**config.mk**
```make
export PLATFORM = ihp-sg13g2
export DESIGN_NAME = memarbiter
export DESIGN_NICKNAME = d
export VERILOG_FILES = /design/src/rtl/memarbiter.sv
export SDC_FILE = /design/constraint.sdc
export NUM_CORES = 1
export LEC_CHECK = 0
export BUFFER_PORTS_ARGS = -buffer_cell sg13g2_buf_2
export CAP_MARGIN = 20
export CORE_ASPECT_RATIO = 2
export CORE_MARGIN = 20
export CORE_UTILIZATION = 45
export CTS_BUF_LIST = sg13g2_buf_8
export CTS_CLUSTER_DIAMETER = 50
export DETAILED_ROUTE_END_ITERATION = 16
export GPL_TIMING_DRIVEN = 0
export PLACE_DENSITY = 0.76
export SLEW_MARGIN = 40
export SYNTH_ARGS = -nofsm -noshare
export SYNTH_HDL_FRONTEND = slang
export SYNTH_SLANG_ARGS = --single-unit
```
**constraint.sdc**
```tcl
create_clock -name clk -period 1.7 [get_ports clk]
set_input_delay 0.085 -clock clk [delete_from_list [all_inputs] [get_ports clk]]
set_output_delay 0.085 -clock clk [all_outputs]
set_load 0.01 [all_outputs]
```
**src/rtl/memarbiter.sv**
```systemverilog
// memarbiter: round-robin arbiter between the fetch and load/store ports. Each granted
// access goes either to the internal SRAM window or to a req/ack external bus with timeout.
module memarbiter #(
    parameter logic [31:0] INT_BASE    = 32'h1000,
    parameter logic [31:0] INT_SIZE    = 32'h400,
    parameter int unsigned EXT_TIMEOUT = 15,
    localparam int unsigned AW = $clog2(INT_SIZE),
    localparam int unsigned CW = $clog2(EXT_TIMEOUT + 1)
) (
    input  logic          clk,
    input  logic          rst,
    input  logic          i_req,
    input  logic [31:0]   i_addr,
    output logic [31:0]   i_rdata,
    output logic          i_ready,
    input  logic          d_req,
    input  logic          d_we,
    input  logic [31:0]   d_addr,
    input  logic [31:0]   d_wdata,
    output logic [31:0]   d_rdata,
    output logic          d_ready,
    output logic          int_en,
    output logic          int_we,
    output logic [AW-1:0] int_addr,
    output logic [31:0]   int_wdata,
    input  logic [31:0]   int_rdata,
    output logic          ext_req,
    output logic          ext_we,
    output logic [31:0]   ext_addr,
    output logic [31:0]   ext_wdata,
    input  logic [31:0]   ext_rdata,
    input  logic          ext_ack,
    output logic          bus_err
);

    typedef enum logic [1:0] {IDLE, INT, EXT, RESP} state_t;

    state_t        state;
    logic          own_d;
    logic          last_d;
    logic          mask_i;
    logic          mask_d;
    logic          is_int;
    logic          we;
    logic          err;
    logic [31:0]   addr;
    logic [31:0]   wdata;
    logic [31:0]   rdata;
    logic [CW-1:0] cnt;

    logic          elig_i;
    logic          elig_d;
    logic          pick_d;
    logic [31:0]   sel_addr;
    logic          sel_int;
    logic [AW-1:0] off;
    logic [31:0]   resp_data;

    // Both eligible: the port not granted last wins
    assign elig_i   = i_req & ~mask_i;
    assign elig_d   = d_req & ~mask_d;
    assign pick_d   = elig_d & (~elig_i | ~last_d);
    assign sel_addr = pick_d ? d_addr : i_addr;
    // Unsigned wrap makes addresses below INT_BASE fail the window test too
    assign sel_int  = (sel_addr - INT_BASE) < INT_SIZE;
    assign off      = addr[AW-1:0] - INT_BASE[AW-1:0];

    always_ff @(posedge clk) begin
        if (rst) begin
            state  <= IDLE;
            own_d  <= 1'b0;
            last_d <= 1'b0;
            mask_i <= 1'b0;
            mask_d <= 1'b0;
            is_int <= 1'b0;
            we     <= 1'b0;
            err    <= 1'b0;
            addr   <= '0;
            wdata  <= '0;
            rdata  <= '0;
            cnt    <= '0;
        end else begin
            case (state)
                IDLE: begin
                    mask_i <= 1'b0;
                    mask_d <= 1'b0;
                    if (elig_i | elig_d) begin
                        own_d  <= pick_d;
                        last_d <= pick_d;
                        addr   <= sel_addr;
                        we     <= pick_d & d_we;
                        wdata  <= pick_d ? d_wdata : '0;
                        is_int <= sel_int;
                        err    <= 1'b0;
                        rdata  <= '0;
                        cnt    <= '0;
                        state  <= sel_int ? INT : EXT;
                    end
                end
                INT: state <= RESP;
                EXT: begin
                    if (ext_ack) begin
                        rdata <= we ? '0 : ext_rdata;
                        state <= RESP;
                    end else if (cnt == CW'(EXT_TIMEOUT - 1)) begin
                        err   <= 1'b1;
                        state <= RESP;
                    end else begin
                        cnt <= cnt + 1'b1;
                    end
                end
                RESP: begin
                    mask_i <= ~own_d;
                    mask_d <= own_d;
                    state  <= IDLE;
                end
                default: state <= IDLE;
            endcase
        end
    end

    // SRAM read data arrives in RESP, one cycle after int_en, and is forwarded directly
    assign resp_data = (is_int && !we) ? int_rdata : rdata;

    assign int_en    = (state == INT);
    assign int_we    = int_en & we;
    assign int_addr  = int_en ? off : '0;
    assign int_wdata = int_en ? wdata : '0;

    assign ext_req   = (state == EXT);
    assign ext_we    = ext_req & we;
    assign ext_addr  = ext_req ? addr : '0;
    assign ext_wdata = ext_req ? wdata : '0;

    assign i_ready   = (state == RESP) & ~own_d;
    assign d_ready   = (state == RESP) & own_d;
    assign i_rdata   = i_ready ? resp_data : '0;
    assign d_rdata   = d_ready ? resp_data : '0;
    assign bus_err   = (state == RESP) & err;

endmodule
```
**ihp-sg13g2_excerpts/config.mk**
```make
# Some lines of ihp-sg13g2/config.mk
# A value set with ?= is a default, which the design's own settings replace.
export DONT_USE_CELLS += \
sg13g2_lgcp_1 \
sg13g2_sighold \
sg13g2_slgcp_1 \
sg13g2_dfrbp_2
export MIN_ROUTING_LAYER    ?= Metal2
export MAX_ROUTING_LAYER    ?= Metal5
```
**ihp-sg13g2_excerpts/tech.lef**
```lef
# Some lines of ihp-sg13g2/lef/sg13g2_tech.lef
LAYER Metal2
  TYPE ROUTING ;
  DIRECTION VERTICAL ;
  PITCH 0.48 ;
  WIDTH 0.20 ;
END Metal2
LAYER Metal3
  TYPE ROUTING ;
  DIRECTION HORIZONTAL ;
  PITCH 0.42 ;
  WIDTH 0.20 ;
END Metal3
LAYER Metal4
  TYPE ROUTING ;
  DIRECTION VERTICAL ;
  PITCH 0.48 ;
  WIDTH 0.20 ;
END Metal4
LAYER Metal5
  TYPE ROUTING ;
  DIRECTION HORIZONTAL ;
  PITCH 0.42 ;
  WIDTH 0.20 ;
END Metal5
# Some lines of ihp-sg13g2/lef/sg13g2_stdcell.lef
SITE CoreSite
  CLASS CORE ;
  SIZE 0.48 BY 3.78 ;
END CoreSite
```
**ihp-sg13g2_excerpts/setRC.tcl**
```tcl
# Some lines of ihp-sg13g2/setRC.tcl
# kohm/um and pF/um, for estimates until the routed wires are extracted.
set_layer_rc -layer Metal2 -resistance 2.53519E-03 -capacitance 1.69121E-04
set_layer_rc -layer Metal3 -resistance 1.54329E-03 -capacitance 1.82832E-04
set_layer_rc -layer Metal4 -resistance 6.31424E-04 -capacitance 1.66454E-04
set_layer_rc -layer Metal5 -resistance 6.84051E-04 -capacitance 8.57431E-05
set_wire_rc -signal -resistance 2.07259E-03 -capacitance 1.73072E-04
set_wire_rc -clock -resistance 2.48603E-03 -capacitance 1.44812E-04
```
**ihp-sg13g2_excerpts/cells.lib**
```liberty
/* Parts of the Liberty data used for synthesis and timing (excerpt, values as in the source).
   Cells: for some kinds of gate, the type with the most instances after synthesis. Some cells of
   the worst setup path after layout are included. Delay tables are given for some arcs of that
   path. Other cells, attributes and tables are omitted. */
/* ihp-sg13g2/lib/sg13g2_stdcell_typ_1p20V_25C.lib */
library (sg13g2_stdcell_typ_1p20V_25C) {
  delay_model : table_lookup;
  capacitive_load_unit (1,pf);
  leakage_power_unit : "1pW";
  time_unit : "1ns";
  voltage_unit : "1V";
  nom_temperature : 25;
  nom_voltage : 1.2;
  operating_conditions (sg13g2_stdcell_typ_1p20V_25C) {
    process : 1;
    temperature : 25;
    voltage : 1.2;
  }
  lu_table_template (TIMING_DELAY_7x7ds1) {
    variable_1 : input_net_transition;
    variable_2 : total_output_net_capacitance;
  }
  cell (sg13g2_a21oi_2) {
    area : 14.5152;
    pin (Y) {
      direction : "output";
      function : "!((A1*A2)+B1)";
      timing () {
        related_pin : "A1";
        timing_sense : negative_unate;
        timing_type : combinational;
        cell_rise (TIMING_DELAY_7x7ds1) {
          index_1 ("0.0186, 0.0966, 0.174, 0.3294, 0.6408, 1.263, 2.5074");
          index_2 ("0.001, 0.0468, 0.078, 0.1296, 0.216, 0.36, 0.6");
          values ( \
            "0.0426892, 0.17852, 0.269002, 0.418546, 0.668609, 1.08553, 1.78121", \
            "0.0672979, 0.210893, 0.301835, 0.45173, 0.702437, 1.11971, 1.81559", \
            "0.0802396, 0.238021, 0.330107, 0.480263, 0.7311, 1.14825, 1.84389", \
            "0.0951889, 0.285704, 0.384, 0.537452, 0.789222, 1.20678, 1.90207", \
            "0.110399, 0.361723, 0.476112, 0.64425, 0.905577, 1.32634, 2.02224", \
            "0.124845, 0.46811, 0.612654, 0.813549, 1.10723, 1.55231, 2.25791", \
            "0.1438, 0.608124, 0.804323, 1.06648, 1.4228, 1.93615, 2.69882" \
          );
        }
      }
    }
    pin (A1) {
      direction : "input";
      capacitance : 0.00581304;
      rise_capacitance : 0.00575811;
      fall_capacitance : 0.00586796;
    }
    pin (A2) {
      direction : "input";
      capacitance : 0.00608028;
      rise_capacitance : 0.00617136;
      fall_capacitance : 0.0059892;
    }
    pin (B1) {
      direction : "input";
      capacitance : 0.00564011;
      rise_capacitance : 0.00578165;
      fall_capacitance : 0.00549856;
    }
  }
  cell (sg13g2_and2_1) {
    area : 9.072;
    cell_leakage_power : 137.61;
    pin (X) {
      direction : "output";
      function : "(A*B)";
    }
    pin (A) {
      direction : "input";
      capacitance : 0.00254256;
      rise_capacitance : 0.00254437;
      fall_capacitance : 0.00254074;
    }
    pin (B) {
      direction : "input";
      capacitance : 0.00253612;
      rise_capacitance : 0.0025895;
      fall_capacitance : 0.00248274;
    }
  }
  cell (sg13g2_dfrbpq_1) {
    area : 48.9888;
    cell_leakage_power : 510.516;
    pin (Q) {
      direction : "output";
      function : "IQ";
    }
    pin (CLK) {
      direction : "input";
      capacitance : 0.00276968;
      rise_capacitance : 0.00296935;
      fall_capacitance : 0.00253673;
    }
    pin (D) {
      direction : "input";
      capacitance : 0.00141962;
      rise_capacitance : 0.00140953;
      fall_capacitance : 0.00142972;
    }
    pin (RESET_B) {
      direction : "input";
      capacitance : 0.00508666;
      rise_capacitance : 0.00509659;
      fall_capacitance : 0.00507838;
    }
    ff (IQ,IQN) {
      clear : "RESET_B'";
      clocked_on : "CLK";
      next_state : "D";
    }
  }
  cell (sg13g2_dfrbpq_2) {
    area : 50.8032;
    pin (Q) {
      direction : "output";
      function : "IQ";
      timing () {
        related_pin : "CLK";
        timing_sense : non_unate;
        timing_type : rising_edge;
        cell_rise (TIMING_DELAY_7x7ds1) {
          index_1 ("0.0186, 0.0966, 0.174, 0.3294, 0.6408, 1.263, 2.5074");
          index_2 ("0.001, 0.0468, 0.078, 0.1296, 0.216, 0.36, 0.6");
          values ( \
            "0.167479, 0.239245, 0.282804, 0.354412, 0.474129, 0.673521, 1.006", \
            "0.205028, 0.276785, 0.320311, 0.392013, 0.511729, 0.711206, 1.04357", \
            "0.230715, 0.302456, 0.345941, 0.417511, 0.537241, 0.736556, 1.0695", \
            "0.269105, 0.340814, 0.384362, 0.455974, 0.575667, 0.774967, 1.10725", \
            "0.3243, 0.396061, 0.439583, 0.511148, 0.630938, 0.830225, 1.16242", \
            "0.400433, 0.47233, 0.515871, 0.587529, 0.707205, 0.906748, 1.23883", \
            "0.502744, 0.575123, 0.618683, 0.690349, 0.810033, 1.00941, 1.34157" \
          );
        }
      }
    }
    pin (CLK) {
      direction : "input";
      capacitance : 0.00277906;
      rise_capacitance : 0.00297907;
      fall_capacitance : 0.00254571;
    }
    pin (D) {
      direction : "input";
      capacitance : 0.00142328;
      rise_capacitance : 0.00141333;
      fall_capacitance : 0.00143324;
    }
    pin (RESET_B) {
      direction : "input";
      capacitance : 0.00513072;
      rise_capacitance : 0.00514108;
      fall_capacitance : 0.00512209;
    }
    ff (IQ,IQN) {
      clear : "RESET_B'";
      clocked_on : "CLK";
      next_state : "D";
    }
  }
  cell (sg13g2_mux2_1) {
    area : 18.144;
    cell_leakage_power : 246.339;
    pin (X) {
      direction : "output";
      function : "(!S*A0)+(S*A1)";
    }
    pin (A0) {
      direction : "input";
      capacitance : 0.00278055;
      rise_capacitance : 0.00282301;
      fall_capacitance : 0.00273808;
    }
    pin (A1) {
      direction : "input";
      capacitance : 0.00288461;
      rise_capacitance : 0.0029269;
      fall_capacitance : 0.00284232;
    }
    pin (S) {
      direction : "input";
      capacitance : 0.00505031;
      rise_capacitance : 0.00509659;
      fall_capacitance : 0.00500403;
    }
  }
  cell (sg13g2_nor2_1) {
    area : 7.2576;
    cell_leakage_power : 82.9235;
    pin (Y) {
      direction : "output";
      function : "!(A+B)";
    }
    pin (A) {
      direction : "input";
      capacitance : 0.00304068;
      rise_capacitance : 0.00301218;
      fall_capacitance : 0.00306918;
    }
    pin (B) {
      direction : "input";
      capacitance : 0.00291906;
      rise_capacitance : 0.00299277;
      fall_capacitance : 0.00284534;
    }
  }
}
```
Word-level counts from Yosys, hierarchy flattened:

Cells that the tools add are included.

* reductions and logical operators: 10
* bitwise gates (word level): 15
* order comparisons: 1
* muxes and demuxes: 28
* add/subtract/negate cells: 2
* eq/ne operators: 10

Operators by type and width (number)
* 32-bit two-way mux: 11
* 32-bit case mux with 2 select lines: 1
* 32-bit by 11-bit < comparator with 1-bit output, second input constant: 1
* 32-bit by 13-bit subtractor with 32-bit output, second input constant: 1
* 4-bit two-way mux: 3
* 10-bit two-way mux: 1
* 1-bit AND: 9
* 2-bit two-way mux: 4
* 2-bit case mux with 4 select lines: 1
* 4-bit case mux with 2 select lines: 1
* 4-bit AND reduction: 2
* 2-bit inequality test, second input constant: 3
* 1-bit case mux with 2 select lines: 3
* 4-bit by 1-bit adder with 4-bit output, second input constant: 1
* 2-bit == test, second input constant: 2
* 4-bit == test, second input constant: 1
* 2-bit by 1-bit inequality test with 1-bit output, second input constant: 2
* 1-bit NOT: 4
* 2-bit AND reduction: 2
* 2-bit nonzero test: 2
* 1-bit two-way mux: 3
* 3-bit by 1-bit inequality test with 1-bit output, second input constant: 1
* 3-bit AND reduction: 1
* 2-bit by 1-bit == test with 1-bit output, second input constant: 1
* other kinds (4): 5

* register bits: 108
* output and inout bits: 177
* logic and storage cells: 77

Longest topological paths before layout:

* depth in word-level cells: 11
* mapped depth: 9
* mapped depth without buffers: 5

Least setup slack after synthesis:

OpenSTA, ideal clock, no wires.

* path type: flip-flop to flip-flop
* start point: register state[0]
* end point: register rdata[21]
* cell stages (with the launch flop): 10
* clock period less this slack: 1.024 ns
* path buffers: 4
* arrival: 0.896 ns
* setup slack: 0.676 ns
* setup time: 0.128 ns
* path through: dfrbpq_1 > buf_8 > nand2b_1 > buf_8 > inv_8 > buf_16 > a21oi_2 > buf_8 > nand2_2 > a21oi_2

* cells in the longest elaborated chain, start to end: 3

Ends and longest elaborated chain
* from (decl): RTL line 38 `state_t state;`
* from (signal assigned): RTL line 97 `state <= sel_int ? INT : EXT;`
* 2-bit == test or 2-bit logical NOT (tied branches): RTL line 83 `case (state)`
* 2-bit by 1-bit inequality test with 1-bit output (no line) (tied with other cells)
* 3-bit AND reduction (no line)
* to (signal assigned): RTL line 103 `rdata <= we ? '0 : ext_rdata;`
* to (decl): RTL line 48 `logic [31:0] rdata;`

Several ways; a longest one is shown, not always the timed one.
A chain may end at the register's enable or synchronous reset.

Final worst setup path:

* start point: register state[1]
* end point: register mask_d

* cells in the longest elaborated chain, start to end: 2

Ends and longest elaborated chain
* 2-bit == test or 2-bit logical NOT (tied branches): RTL line 83
* 1-bit case mux with 2 select lines or 2-bit nonzero test (tied branches)
* to (signal assigned): RTL line 114 `mask_d <= own_d;`
* to (decl): RTL line 42 `logic mask_d;`

Several ways; a longest one is shown, not always the timed one.

Use of the excerpt's cells after synthesis:

Cells by type
* nor2_1: number 110, area of all instances 798.3 sq um
* dfrbpq_1: number 108, area of all instances 5290.8 sq um
* and2_1: number 107, area of all instances 970.7 sq um
* mux2_1: number 64, area of all instances 1161.2 sq um
* a21oi_2: number 32, area of all instances 464.5 sq um
* other types (30): number 369, area of all instances 3616.1 sq um
* all cells: number 790, area of all instances 12301.6 sq um

Slew, load and delay along the final worst setup path:

With extracted wires. A load is pins plus wire; the timer also models wire resistance, so a delay can differ from the table's value at that load.

* path type: flip-flop to flip-flop
* launch clock arrival: 0.2302 ns

Arcs
* dfrbpq_2: arc CLK -> Q, transitions rise -> rise, input wire delay 0.0000 ns, input slew 0.0333 ns, fanout 1, output load 0.0110 pF, arc delay 0.1902 ns
* buf_8: arc A -> X, transitions rise -> rise, input wire delay 0.0002 ns, input slew 0.0364 ns, fanout 5, output load 0.0298 pF, arc delay 0.0757 ns
* buf_8: arc A -> X, transitions rise -> rise, input wire delay 0.0002 ns, input slew 0.0282 ns, fanout 3, output load 0.0238 pF, arc delay 0.0693 ns
* buf_8: arc A -> X, transitions rise -> rise, input wire delay 0.0005 ns, input slew 0.0252 ns, fanout 8, output load 0.0452 pF, arc delay 0.0758 ns
* nand3_1: arc B -> Y, transitions rise -> fall, input wire delay 0.0002 ns, input slew 0.0347 ns, fanout 2, output load 0.0091 pF, arc delay 0.1083 ns
* buf_1: arc A -> X, transitions fall -> fall, input wire delay 0.0001 ns, input slew 0.1044 ns, fanout 1, output load 0.0036 pF, arc delay 0.0941 ns
* buf_1: arc A -> X, transitions fall -> fall, input wire delay 0.0000 ns, input slew 0.0242 ns, fanout 1, output load 0.0029 pF, arc delay 0.0598 ns
* buf_1: arc A -> X, transitions fall -> fall, input wire delay 0.0000 ns, input slew 0.0196 ns, fanout 1, output load 0.0070 pF, arc delay 0.0678 ns
* buf_1: arc A -> X, transitions fall -> fall, input wire delay 0.0001 ns, input slew 0.0306 ns, fanout 1, output load 0.0031 pF, arc delay 0.0629 ns
* buf_1: arc A -> X, transitions fall -> fall, input wire delay 0.0000 ns, input slew 0.0203 ns, fanout 1, output load 0.0070 pF, arc delay 0.0681 ns
* buf_1: arc A -> X, transitions fall -> fall, input wire delay 0.0001 ns, input slew 0.0307 ns, fanout 1, output load 0.0066 pF, arc delay 0.0716 ns
* buf_1: arc A -> X, transitions fall -> fall, input wire delay 0.0001 ns, input slew 0.0299 ns, fanout 1, output load 0.0032 pF, arc delay 0.0629 ns
* buf_1: arc A -> X, transitions fall -> fall, input wire delay 0.0000 ns, input slew 0.0206 ns, fanout 1, output load 0.0079 pF, arc delay 0.0706 ns
* buf_1: arc A -> X, transitions fall -> fall, input wire delay 0.0001 ns, input slew 0.0335 ns, fanout 1, output load 0.0074 pF, arc delay 0.0747 ns
* buf_1: arc A -> X, transitions fall -> fall, input wire delay 0.0001 ns, input slew 0.0322 ns, fanout 1, output load 0.0070 pF, arc delay 0.0731 ns
* buf_1: arc A -> X, transitions fall -> fall, input wire delay 0.0001 ns, input slew 0.0310 ns, fanout 1, output load 0.0092 pF, arc delay 0.0780 ns
* buf_1: arc A -> X, transitions fall -> fall, input wire delay 0.0002 ns, input slew 0.0374 ns, fanout 1, output load 0.0062 pF, arc delay 0.0733 ns
* buf_1: arc A -> X, transitions fall -> fall, input wire delay 0.0001 ns, input slew 0.0288 ns, fanout 1, output load 0.0095 pF, arc delay 0.0779 ns
* a21oi_2: arc A1 -> Y, transitions fall -> rise, input wire delay 0.0001 ns, input slew 0.0382 ns, fanout 1, output load 0.0034 pF, arc delay 0.0560 ns

* arrival: 1.7427 ns
* data required time: 1.8121 ns
* setup slack: 0.0694 ns

==> results.sh <==
export IMPL_crit_end="mask_d$_SDFFE_PP0P_"
export IMPL_synth_top_cell_area_share_pct=43.0
export IMPL_yosysWarnings=1
export IMPL_ctsRootBufferMaster="buf_8"
export IMPL_ios=343
export IMPL_hold_viol=0
export IMPL_path_depth=18
export IMPL_synthCells=790
export IMPL_wl_metal3_um=15700
export IMPL_drive_above_1_share_pct=35.5
export IMPL_setup_viol=0
export IMPL_num_rows=61
export IMPL_worst_pin_slew_ps=353
export IMPL_r2r_cells=18
export IMPL_postRouteAntennaNets=0
export IMPL_syn2layout_area_growth_pct=43.7
export IMPL_critPathSlowestCell="dfrbpq_2"
export IMPL_synth_area_per_cell_um2=15.6
export IMPL_rsz0062_at_grt="false"
export IMPL_p_per_area_nw_per_um2=356
export IMPL_dr_total_vias=7171
export IMPL_drt_initial_drc_count=315
export IMPL_fill_cells=1457
export IMPL_critPathKind="flip-flop to flip-flop"
export IMPL_clockBufferDepth=2
export IMPL_die_x_um=157
export IMPL_crit_family="buffers and inverters"
export IMPL_numClockSinks=108
export IMPL_startpoint="state[1]$_SDFFE_PP0P_"
export IMPL_fin_worst_skew_ps=9.28
export IMPL_p_leak_nw=684
export IMPL_place_ws_ps=-212
export IMPL_synth_flop_cell="dfrbpq_1"
export IMPL_cp_end_kind="flip-flop"
export IMPL_initial_core_util_pct=45.7
export IMPL_drv_fanout=1
export IMPL_synth_area_leader_cell="dfrbpq_1"
export IMPL_ys_top_cells_by_area="dfrbpq_1 43%, mux2_1 9.4%, and2_1 7.9%"
export IMPL_relSlewSlack_pct=85.9
export IMPL_outcome="finished, violations left"
export IMPL_cts_clk_slew_worst_paths_ps=40
export IMPL_yosysMostFrequentCell="nor2_1"
export IMPL_slew_viol_final=0
export IMPL_port_buffer_count=342
export IMPL_routed_wl_um=38300
export IMPL_htree_levels=4
export IMPL_drv_cap=0
export IMPL_grt_pass1_wl_um=54700
export IMPL_crit_buf_inv=16
export IMPL_die_y_um=274
export IMPL_hold_path_class="input port to flip-flop"
export IMPL_grt_pass1_vias=7059
export IMPL_grt_max_degree=17
export IMPL_fin_crit_sh_pct=95.9
export IMPL_ys_types=35
export IMPL_fin_setup_tns_ps=0
export IMPL_crit_top_cell="buf_1"
export IMPL_ff2ff_setup_slack_ps=70
export IMPL_drc=0
export IMPL_r2r_start="state[1]$_SDFFE_PP0P_"
export IMPL_crit_arrival_ps=1740
export IMPL_avgRoutedWirePerCell_um=28.1
export IMPL_grt_total_usage_pct=11.7
export IMPL_core_area_um2=26900
export IMPL_ys_seq_area_share_pct=43.0
export IMPL_path_cells="buf_8 -> buf_8 -> buf_8 -> nand3_1 -> buf_1 -> buf_1 -> buf_1 -> buf_1 -> buf_1 -> buf_1 -> buf_1 -> buf_1 -> buf_1 -> buf_1 -> buf_1 -> buf_1 -> buf_1 -> a21oi_2"
export IMPL_worstPathRequired_ps=1810
export IMPL_num_nets_final=1525
export IMPL_first_pass_iters=4
export IMPL_violations="max-fanout violations"
export IMPL_cts_tree="done"
export IMPL_max_stage_delay_ps=190
export IMPL_wl_metal2_um=20800
export IMPL_clock_latency_ps=240
export IMPL_ir_drop_mv=9.49
export IMPL_insertedDiodeCount=0
export IMPL_worstPathMaxFanout=8
export IMPL_tapCellCount=0
export IMPL_setup_ws_ps=69.4
export IMPL_dr_wl_metal4_um=1730
export IMPL_gp_congestion=0.621
export IMPL_cts_inserted_buffers=17
export IMPL_place_hpwl_um=32200
export IMPL_finalWorstPathRequiredPeriod_ps=1630
export IMPL_via_per_inst=5.27
export IMPL_ys_seq_elements=108
export IMPL_dieArea_um2=43000
export IMPL_syn_area_um2=12300
export IMPL_antenna_found_initial=0
export IMPL_fmax_mhz=613
export IMPL_overflow=0
export IMPL_r2r_end="mask_d$_SDFFE_PP0P_"
export IMPL_critPathLaunchType="flip-flop"
export IMPL_synth_top_cells_by_count="110 x nor2_1, 108 x dfrbpq_1, 107 x and2_1"
## metal layers
| metal | vias to the layer above | share of wire (%) | GRT usage (%) |
|---|---|---|---|
| Metal1 | 3717 | - | - |
| Metal2 | 3252 | 54 | 30.7 |
| Metal3 | 202 | 41 | 16.4 |
| Metal4 | 0 | 4.5 | 1.28 |
| Metal5 | - | 0 | 0 |
## final cells by class
type	count	area (um^2)	share of cell area [%]
Multi-Input combinational cell	574	5850	33.1
Sequential cell	108	5290	29.9
Tie cell	108	784	4.43
Timing Repair Buffer	443	4140	23.4
Inverter	39	225	1.27
Clock buffer	17	401	2.27
Buffer	68	962	5.44
Clock inverter	4	21.8	0.123
## repair_timing
item / CTS / global route
setup buffers: 15 / 1
hold endpoints to repair: 23 / 4
endpoints found under the setup margin: 74 / 50
pin swaps: 2 / 1
resized for setup: 6 / 13
hold buffers: 23 / 4
## worst min path at each step
stage	start	cells past startpoint	slack [ps]	end
floorplan	d_wdata[0]	2	180	wdata[0]$_SDFFE_PP0P_
global placement	d_wdata[15]	3	240	wdata[15]$_SDFFE_PP0P_
detailed placement	d_wdata[30]	3	250	wdata[30]$_SDFFE_PP0P_
CTS	d_wdata[18]	3	0.5	wdata[18]$_SDFFE_PP0P_
global route	ext_rdata[8]	3	-0.8	rdata[8]$_SDFFE_PP0P_
finish	d_we	3	10	we$_SDFFE_PP0P_
## power breakdown
part	internal (mW)	switching, mW
logic	0.586	0.617
clock network	0.737	0.636
registers	3.66	0.0571
total	4.99	1.31
## cell usage in the layout (no fill, tap or decap), drive strengths merged, types with 2 or more instances in the layout
cell type,instances
a21o,4
a21oi,41
and2,107
and3,2
buf,501
dfrbpq,108
dlygate4sd3,27
inv,43
mux2,64
nand2,68
nand2b,4
nand3,41
nor2,113
nor2b,2
nor3,72
nor4,10
o21ai,38
or2,2
tiehi,108
## tightest hold or removal path, stage by stage
cell and delay, ps:
buf_2 60, nand2_1 30, o21ai_1 40
## flip-flops by register name, summed over array words and instances (netlist names)
register / count
cnt: 4
err: 1
we: 1
mask_i: 1
rdata: 32
mask_d: 1
wdata: 32
last_d: 1
addr: 32
state: 2
is_int: 1
## logic make-up (layout without fill, tap and decap cells)
kind of cell | after synthesis | count (layout) | share of synthesized area [%]
flops | 108 | 108 | 43.0
xor+xnor | 1 | 1 | 0.118
simple gates | 424 | 424 | 30.1
compound gates | 85 | 85 | 7.86
other cells | 1 | 108 | 0.0590
mux | 64 | 64 | 9.44
buf+inv | 107 | 571 | 9.45
## metrics by stage
step           hold slack, ps  total power [mW]  instance area [um^2]  instances  util, %
6_report                 14.6              6.30                 17700       1361     65.7
5_1_grt                -0.773              6.53                 17700       1361     65.7
4_1_cts                 0.546              6.30                 17500       1356     65.2
3_5_place_dp              250              4.88                 16600       1297     61.7
3_3_place_gp              245              4.79                 16200       1239     60.2
2_1_floorplan             181              4.43                 13100        897        -
(Power assumes the default switching activity.)
